File: src/rtl/manchester_pkg.sv
// Shared line-coding constants and the deframer state encoding for the
// Manchester transmit/receive chain (escaper, preamble, deframer).
package manchester_pkg;

  localparam logic [7:0] FLAG_CODE     = 8'h7E;
  localparam logic [7:0] ESC_CODE      = 8'h7D;
  localparam logic [7:0] ESC_XOR_MASK  = 8'h20;
  localparam logic [7:0] PREAMBLE_CODE = 8'h55;

  // ST_ESC: the previous byte was an escape prefix, the next one is un-stuffed
  typedef enum logic [1:0] {
    ST_HUNT = 2'd0,
    ST_DATA = 2'd1,
    ST_ESC  = 2'd2
  } deframer_state_t;

endpackage

File: src/rtl/manchester_deframer.sv
// Receive-side deframer: hunts for the start flag, removes byte stuffing and
// turns flag-delimited frames into an AXI-Stream with tlast and an error tuser.
module manchester_deframer
  import manchester_pkg::*;
#(
  parameter int                    DATA_WIDTH = 8,
  parameter int                    FRAME_SIZE = 8,
  parameter int                    MAX_LEN    = 255,
  parameter logic [DATA_WIDTH-1:0] FLAG       = FLAG_CODE,
  parameter logic [DATA_WIDTH-1:0] ESC        = ESC_CODE,
  parameter logic [DATA_WIDTH-1:0] ESC_XOR    = ESC_XOR_MASK
) (
  input  logic                  aclk,
  input  logic                  areset,
  input  logic [DATA_WIDTH-1:0] s_axis_tdata,
  input  logic                  s_axis_tvalid,
  output logic                  s_axis_tready,
  output logic [DATA_WIDTH-1:0] m_axis_tdata,
  output logic                  m_axis_tvalid,
  input  logic                  m_axis_tready,
  output logic                  m_axis_tlast,
  output logic                  m_axis_tuser,
  output logic                  frame_ok,
  output logic                  frame_err
);

  localparam int               CNT_W     = $clog2(MAX_LEN + 1);
  localparam logic [CNT_W-1:0] MAX_CNT   = CNT_W'(MAX_LEN);
  localparam logic [CNT_W-1:0] FRAME_CNT = CNT_W'(FRAME_SIZE);

  deframer_state_t       state_reg;
  logic [DATA_WIDTH-1:0] pend_data_reg;
  logic                  pend_valid_reg;
  logic [CNT_W-1:0]      count_reg;
  logic                  err_reg;
  logic                  run_reg;
  logic [DATA_WIDTH-1:0] out_data_reg;
  logic                  out_valid_reg;
  logic                  out_last_reg;
  logic                  out_user_reg;
  logic                  frame_ok_reg;
  logic                  frame_err_reg;

  logic                  in_ready;
  logic                  in_fire;
  logic                  is_flag;
  logic                  is_esc;
  logic                  payload_fire;
  logic [DATA_WIDTH-1:0] payload_byte;
  logic                  length_err;
  logic                  close_bad;

  // run_reg keeps the input closed until the first clock after reset release
  assign in_ready = run_reg && (!out_valid_reg || m_axis_tready);
  assign in_fire  = s_axis_tvalid && in_ready;
  assign is_flag  = (s_axis_tdata == FLAG);
  assign is_esc   = (s_axis_tdata == ESC);

  always_comb begin
    payload_fire = 1'b0;
    payload_byte = s_axis_tdata;
    if (in_fire) begin
      case (state_reg)
        ST_DATA: payload_fire = !is_flag && !is_esc;
        ST_ESC: begin
          payload_fire = !is_flag;
          payload_byte = s_axis_tdata ^ ESC_XOR;
        end
        default: payload_fire = 1'b0;
      endcase
    end
  end

  assign length_err = ((FRAME_SIZE != 0) && (count_reg != FRAME_CNT)) || err_reg;
  assign close_bad  = err_reg || length_err;

  always_ff @(posedge aclk or posedge areset) begin
    if (areset) begin
      state_reg      <= ST_HUNT;
      pend_data_reg  <= '0;
      pend_valid_reg <= 1'b0;
      count_reg      <= '0;
      err_reg        <= 1'b0;
      run_reg        <= 1'b0;
      out_data_reg   <= '0;
      out_valid_reg  <= 1'b0;
      out_last_reg   <= 1'b0;
      out_user_reg   <= 1'b0;
      frame_ok_reg   <= 1'b0;
      frame_err_reg  <= 1'b0;
    end else begin
      run_reg       <= 1'b1;
      frame_ok_reg  <= 1'b0;
      frame_err_reg <= 1'b0;

      if (out_valid_reg && m_axis_tready) begin
        out_valid_reg <= 1'b0;
      end

      if (in_fire) begin
        case (state_reg)
          ST_HUNT: begin
            if (is_flag) begin
              state_reg      <= ST_DATA;
              pend_valid_reg <= 1'b0;
              count_reg      <= '0;
              err_reg        <= 1'b0;
            end
          end

          ST_DATA: begin
            if (is_flag) begin
              if (pend_valid_reg) begin
                out_data_reg   <= pend_data_reg;
                out_valid_reg  <= 1'b1;
                out_last_reg   <= 1'b1;
                out_user_reg   <= close_bad;
                frame_ok_reg   <= !close_bad;
                frame_err_reg  <= close_bad;
                pend_valid_reg <= 1'b0;
                state_reg      <= ST_HUNT;
              end else begin
                // empty frame or repeated flag: restart the frame in place
                count_reg <= '0;
                err_reg   <= 1'b0;
              end
            end else if (is_esc) begin
              state_reg <= ST_ESC;
            end
          end

          ST_ESC: begin
            if (is_flag) begin
              if (pend_valid_reg) begin
                out_data_reg  <= pend_data_reg;
                out_valid_reg <= 1'b1;
                out_last_reg  <= 1'b1;
                out_user_reg  <= 1'b1;
                frame_err_reg <= 1'b1;
              end
              pend_valid_reg <= 1'b0;
              count_reg      <= '0;
              err_reg        <= 1'b0;
            end
            state_reg <= ST_DATA;
          end

          default: state_reg <= ST_HUNT;
        endcase
      end

      // Emitting the previous byte here is what makes "last" known one byte late
      if (payload_fire) begin
        if (pend_valid_reg) begin
          out_data_reg  <= pend_data_reg;
          out_valid_reg <= 1'b1;
          out_last_reg  <= 1'b0;
          out_user_reg  <= 1'b0;
        end
        pend_data_reg  <= payload_byte;
        pend_valid_reg <= 1'b1;
        if (count_reg == MAX_CNT) begin
          err_reg <= 1'b1;
        end else begin
          count_reg <= count_reg + 1'b1;
        end
      end
    end
  end

  assign s_axis_tready = in_ready;
  assign m_axis_tdata  = out_data_reg;
  assign m_axis_tvalid = out_valid_reg;
  assign m_axis_tlast  = out_last_reg;
  assign m_axis_tuser  = out_user_reg;
  assign frame_ok      = frame_ok_reg;
  assign frame_err     = frame_err_reg;

endmodule
File: config.mk
export PLATFORM = asap7
export DESIGN_NAME = manchester_deframer
export DESIGN_NICKNAME = d
export VERILOG_FILES = /design/src/rtl/manchester_pkg.sv /design/src/rtl/manchester_deframer.sv
export SDC_FILE = /design/constraint.sdc
export NUM_CORES = 1
export LEC_CHECK = 0
export BUFFER_PORTS_ARGS = -buffer_cell BUFx2_ASAP7_75t_R
export CORE_MARGIN = 2
export CORE_UTILIZATION = 55
export CORNER = BC
export CTS_BUF_LIST = BUFx8_ASAP7_75t_R
export CTS_CLUSTER_SIZE = 10
export DETAILED_ROUTE_END_ITERATION = 10
export PLACE_DENSITY = 0.87
export SETUP_SLACK_MARGIN = 10.0
export SLEW_MARGIN = 30
export SYNTH_ARGS = -nofsm -noshare
export SYNTH_HDL_FRONTEND = slang
export SYNTH_SLANG_ARGS = --single-unit
File: constraint.sdc
# times in ps, capacitances in fF
create_clock -name aclk -period 270 [get_ports aclk]
set_clock_uncertainty 10 [all_clocks]
set_input_delay 13.5 -clock aclk [delete_from_list [all_inputs] [get_ports aclk]]
set_output_delay 13.5 -clock aclk [all_outputs]
set_load 1 [all_outputs]
# == Word-level counts from Yosys, hierarchy flattened ==
# Index checks and enable logic that the tools add are counted.
# op_classes
n_addsub,1
eq_ne,9
muxes,64
n_bitwise,1
reduce_logical,20
# op_table
cell,count
2-to-1 mux 8 bit,12
2-to-1 mux 1 bit,40
equality test 8 x 7 -> 1 bit (second input constant),2
one-hot mux 8 bit (2 select lines),1
2-to-1 mux 6 bit,2
adder 8 x 1 -> 8 bit (second input constant),1
equality test 8 bit (second input constant),1
2-to-1 mux 2 bit,4
!= test 8 x 4 -> 1 bit (second input constant),1
one-hot mux 1 bit (2 select lines),4
!= test 3 bit (second input constant),2
one-hot mux 2 bit (3 select lines),1
nonzero test 2 bit,3
logical AND 1 bit,4
logical NOT 1 bit,4
AND reduction 4 bit,1
OR reduction 2 bit,2
logical OR 1 bit,3
AND reduction 3 bit,1
OR reduction 3 bit,1
equality test 2 x 1 -> 1 bit (second input constant),1
equality test 2 bit (second input constant),1
logical NOT 2 bit,1
!= test 2 bit (second input constant),1
NOT 1 bit,1
# word_totals
reg_bits,34
input_bits,12
out_inout_bits,14
wordCells,107

# == Longest topological paths before layout ==
# logic_depth
ltp_word,9
depth_mapped,8
depth_no_buf,5

# == Least setup slack after synthesis ==
# OpenSTA, ideal clock, no wires.
# synth_path
kind,register to register
start,register state_reg[1]
end,register out_data_reg[0] (netlist: m_axis_tdata[0])
setup_ps,14.6
t_arrival_ps,173.6
t_required_ps,245.4
setup_slack_ps,71.8
path_stages_with_launch,8
path_buffers,3
period_less_slack_ps,198.2
cell_sequence,DFFASRHQNx1 -> BUFx6f -> XOR2x1 -> AND5x1 -> OA31x2 -> BUFx6f -> BUFx12f -> OA21x2
# synth_via
elab_chain_cells,6
elab_cells_between_ends,9
# synth_lines
item,line,source
from (decl),manchester_deframer.sv:31,deframer_state_t state_reg;
from (signal assigned),manchester_deframer.sv:79,state_reg <= ST_HUNT;
from (signal assigned),manchester_deframer.sv:104,state_reg <= ST_DATA;
from (signal assigned),manchester_deframer.sv:121,state_reg <= ST_HUNT;
equality test 2 bit or equality test 2 x 1 -> 1 bit (tied branches),"manchester_deframer.sv:63, manchester_deframer.sv:101",
OR reduction 2 bit (no line),n/a,
2-to-1 mux 8 bit,n/a,
2-to-1 mux 8 bit,manchester_deframer.sv:100,if (in_fire) begin
2-to-1 mux 8 bit,manchester_deframer.sv:154,if (pend_valid_reg) begin
2-to-1 mux 8 bit *,manchester_deframer.sv:153,if (payload_fire) begin
to (signal assigned),manchester_deframer.sv:114,out_data_reg <= pend_data_reg;
to (signal assigned),manchester_deframer.sv:135,out_data_reg <= pend_data_reg;
to (signal assigned),manchester_deframer.sv:155,out_data_reg <= pend_data_reg;
to (decl),manchester_deframer.sv:37,logic [DATA_WIDTH-1:0] out_data_reg;
# Every way passes the cells marked *; elsewhere a longest branch is shown, timed or not.
# A chain may end at the register's enable or synchronous reset.

# == Worst setup path after layout ==
# layout_path
start,register state_reg[1]
end,register pend_data_reg[5]
# layout_via
elab_chain_cells,3
elab_cells_between_ends,6
# layout_lines
item,line,source
equality test 2 bit or equality test 2 x 1 -> 1 bit (tied branches),manchester_deframer.sv:63,case (state_reg)
one-hot mux 1 bit (2 select lines) or 2-to-1 mux 6 bit (tied branches),manchester_deframer.sv:63,
2-to-1 mux 1 bit or 2-to-1 mux 6 bit (tied branches),manchester_deframer.sv:62,if (in_fire) begin
to (signal assigned),manchester_deframer.sv:160,pend_data_reg <= payload_byte;
to (decl),manchester_deframer.sv:32,logic [DATA_WIDTH-1:0] pend_data_reg;
# Several ways; a longest one is shown, not always the timed one.

==> metrics.txt <==
DRT Pass-1 Iters=3; combinational power share=21.5%; Power Internal=0.3094 mW; Clock power frac=35.0%; antenna cells=0; vias in the first global route=1819; Top cell by count, worst path=AOI21x1; Worst Path Max Fanout=9; Worst path slowest cell=DFFASRHQNx1; Synth Warn #=1; die width=11.18 um; Most used DFF post-synth=DFFASRHQNx1; cells on worst reg2reg path=6; Total Power=0.4370 mW; Synth Register Bits=34; kind of start point of the critical path=flop; final setup TNS=0 ps; placed insts=292; maxcap violations=0; worst skew pair latency=36 ps; crit share post-route=83.75%; drc violations=0; drt first-iter violations=69; P per Cell Area=12830 mW/mm^2; worst path cell trace=INVx2 -> AO211x2 -> AOI21x1 -> BUFx3 -> OA21x2 -> AOI21x1; IO Port Bufs=25; Worst Hold Launch=s_axis_tdata[0]; vias=1967; Reg2Reg Launch Point=state_reg[1]; GRT Util Overall=5.164%; unrepaired setup endpoints after global routing=false; Clock Root Buffer=BUFx8; Leakage=16.98 nW; final hold vios=0; I/O pins=26; r2r setup slk=44 ps; Synth Instances=189; htree depth=2; WL/cell=1.636 um; CTS tree=built; Setup CP Type=reg2reg; CTS max path bufs=2; die area=124.9 um^2; final max-slew violation count=0; area added between synthesis and finish=20.29%; VDD IR max=0.003537 V; sequential-to-total area share from yosys stat=45.52%; worst hold slack=0.6837 ps; element type at the critical path end=flop; Rows=25; switching share of power=29.19%; Num CTS Buffers=5; first-pass GRT wire length=834 um; register area=12.89 um^2; switching power=0.1276 mW; Async SR Flop Fraction=100.0%; WHS Path Cells=3; Non-Filler Instances=313; status=finished, final reports clean; clock sinks=34; Hold Crit Class=in2reg; Multi-input gate area=12.67 um^2; Hold EP=pend_data_reg[0]; die height=11.18 um; Req. time, crit path=281 ps; Mapped Area=28.31 um^2; Starting Density=59.30%; Via-to-Cell Ratio=6.284; Reg-to-Reg End=pend_data_reg[5]; Max Freq=4.422 GHz; Synth Area per Inst=0.1498 um^2; share of cells above drive strength 1=35.36%; crit path time final=226.1 ps; Slew HR=57.28%; routed wire length=512 um; Distinct cells, synth=36; Final #Nets=275; # fillers=249; crit path DAT=238 ps; power share of the sequential group=43.5%; Core Box Area=47.75 um^2; gpl congestion=0.5205; hpwl dp=387.8 um; Crit path largest cell delay=64 ps; final setup fails=0; pin count of the biggest net entering global routing=24; Routed Antenna Nets=0; clock slew at reported path FFs=11 ps; total global routing overflow=0; worst-margin pin slew=136.7 ps
-- area by class of cell --
class	count	area share, %
inverter	32	4.152
clock inverter	2	0.3425
tap	50	4.281
clock buffer	5	2.568
timing repair buffer	42	9.118
tie	35	4.495
multi-input combinational	113	37.20
sequential	34	37.84
-- through the flow --
stage               setup slack, ps  util, %  area, um^2
detailed placement            47.48    67.11       32.05
floorplan                     71.76        -       29.80
global route                  36.94    71.33       34.06
CTS                           45.37    71.33       34.06
finish                        43.86    71.33       34.06
global placement              51.41    67.11       32.05
-- per-layer routing --
| metal | routed length [um] | share of wire [%] | up-vias | track usage, % |
|---|---|---|---|---|
| M7 | 0 | 0 | - | 0 |
| M6 | 0 | 0 | 0 | 0 |
| M5 | 23 | 4.5 | 0 | 2.087 |
| M4 | 46 | 9.0 | 22 | 1.773 |
| M3 | 259 | 51 | 113 | 10.31 |
| M2 | 184 | 36 | 1078 | 10.99 |
| M1 | - | - | 754 | - |
-- kinds of logic (layout without fill, tap and decap cells) --
| kind of cell | count (synthesis) | in the layout | synth area share [%] |
|---|---|---|---|
| other | 1 | 35 | 0.1545 |
| buffers and inverters | 41 | 81 | 9.578 |
| xor gates and xnor gates | 7 | 7 | 4.016 |
| and+or+nand+nor | 54 | 54 | 19.10 |
| DFF | 34 | 34 | 45.52 |
| AOI/OAI and AO/OA | 52 | 52 | 21.63 |
-- what timing repair did --
| item | 4_1_cts | 5_1_grt |
|---|---|---|
| endpoints found under the hold margin | 10 | 0 |
| gates resized for setup | 0 | 0 |
| hold buffers | 14 | 0 |
| setup buffers | 0 | 0 |
-- critical path: cells and delay by family (launching register included) --
family                 cells  cell delay [ps]
DFF                        1               64
AOI/OAI and AO/OA          4               81
buffers and inverters      2               54
-- layout by cell type (no fill, tap or decap), types with 5 or more instances in the layout --
cell type and n:
AO21x1 5, OR3x1 7, OR2x2 5, INVx1 31, XNOR2x2 6, TIEHIx1 35
NAND2x1 11, BUFx2 39, OAI21x1 9, OA21x2 19, BUFx8 5, AND2x2 5
AND4x1 6, DFFASRHQNx1 34
-- Yosys cell counts (2+ instances only) --
| library cell | n | share of area [%] |
|---|---|---|
| OR5x1 | 2 | 0.82 |
| AND3x1 | 4 | 1.2 |
| OA211x2 | 2 | 0.82 |
| NAND2x1 | 11 | 3.4 |
| AO22x1 | 3 | 1.4 |
| AND5x1 | 3 | 1.2 |
| XNOR2x2 | 6 | 3.4 |
| AO21x1 | 5 | 1.5 |
| OR2x2 | 5 | 1.5 |
| OA21x2 | 19 | 6.8 |
| OA31x2 | 2 | 1.5 |
| OR3x1 | 7 | 2.2 |
| OR4x1 | 2 | 0.72 |
| INVx1 | 31 | 4.8 |
| BUFx6f | 6 | 3.1 |
| AOI21x1 | 4 | 1.6 |
| AND2x2 | 5 | 1.5 |
| NOR2x1 | 4 | 1.2 |
| OAI21x1 | 9 | 3.7 |
| AO32x1 | 4 | 1.6 |
| AND4x1 | 6 | 2.2 |
| OAI22x1 | 2 | 1.0 |
| DFFASRHQNx1 | 34 | 46 |
-- power by group through the flow --
stage	Clock (mW)	Combinational [mW]	Sequential, mW
floorplan	0	0.0680	0.191
global placement	0	0.0887	0.193
detailed placement	0	0.0900	0.193
CTS	0.153	0.0949	0.190
global route	0.158	0.0998	0.191
finish	0.153	0.0939	0.190
-- worst max-delay path by stage --
stage	startpoint	slack, ps	to
finish	state_reg[1]	44	pend_data_reg[5]
global route	state_reg[1]	37	pend_data_reg[5]
floorplan	state_reg[1]	72	m_axis_tdata[0]
CTS	state_reg[1]	45	pend_data_reg[5]
detailed placement	state_reg[1]	47	pend_data_reg[5]
global placement	state_reg[1]	51	pend_data_reg[5]
(Power assumes the default switching activity.)
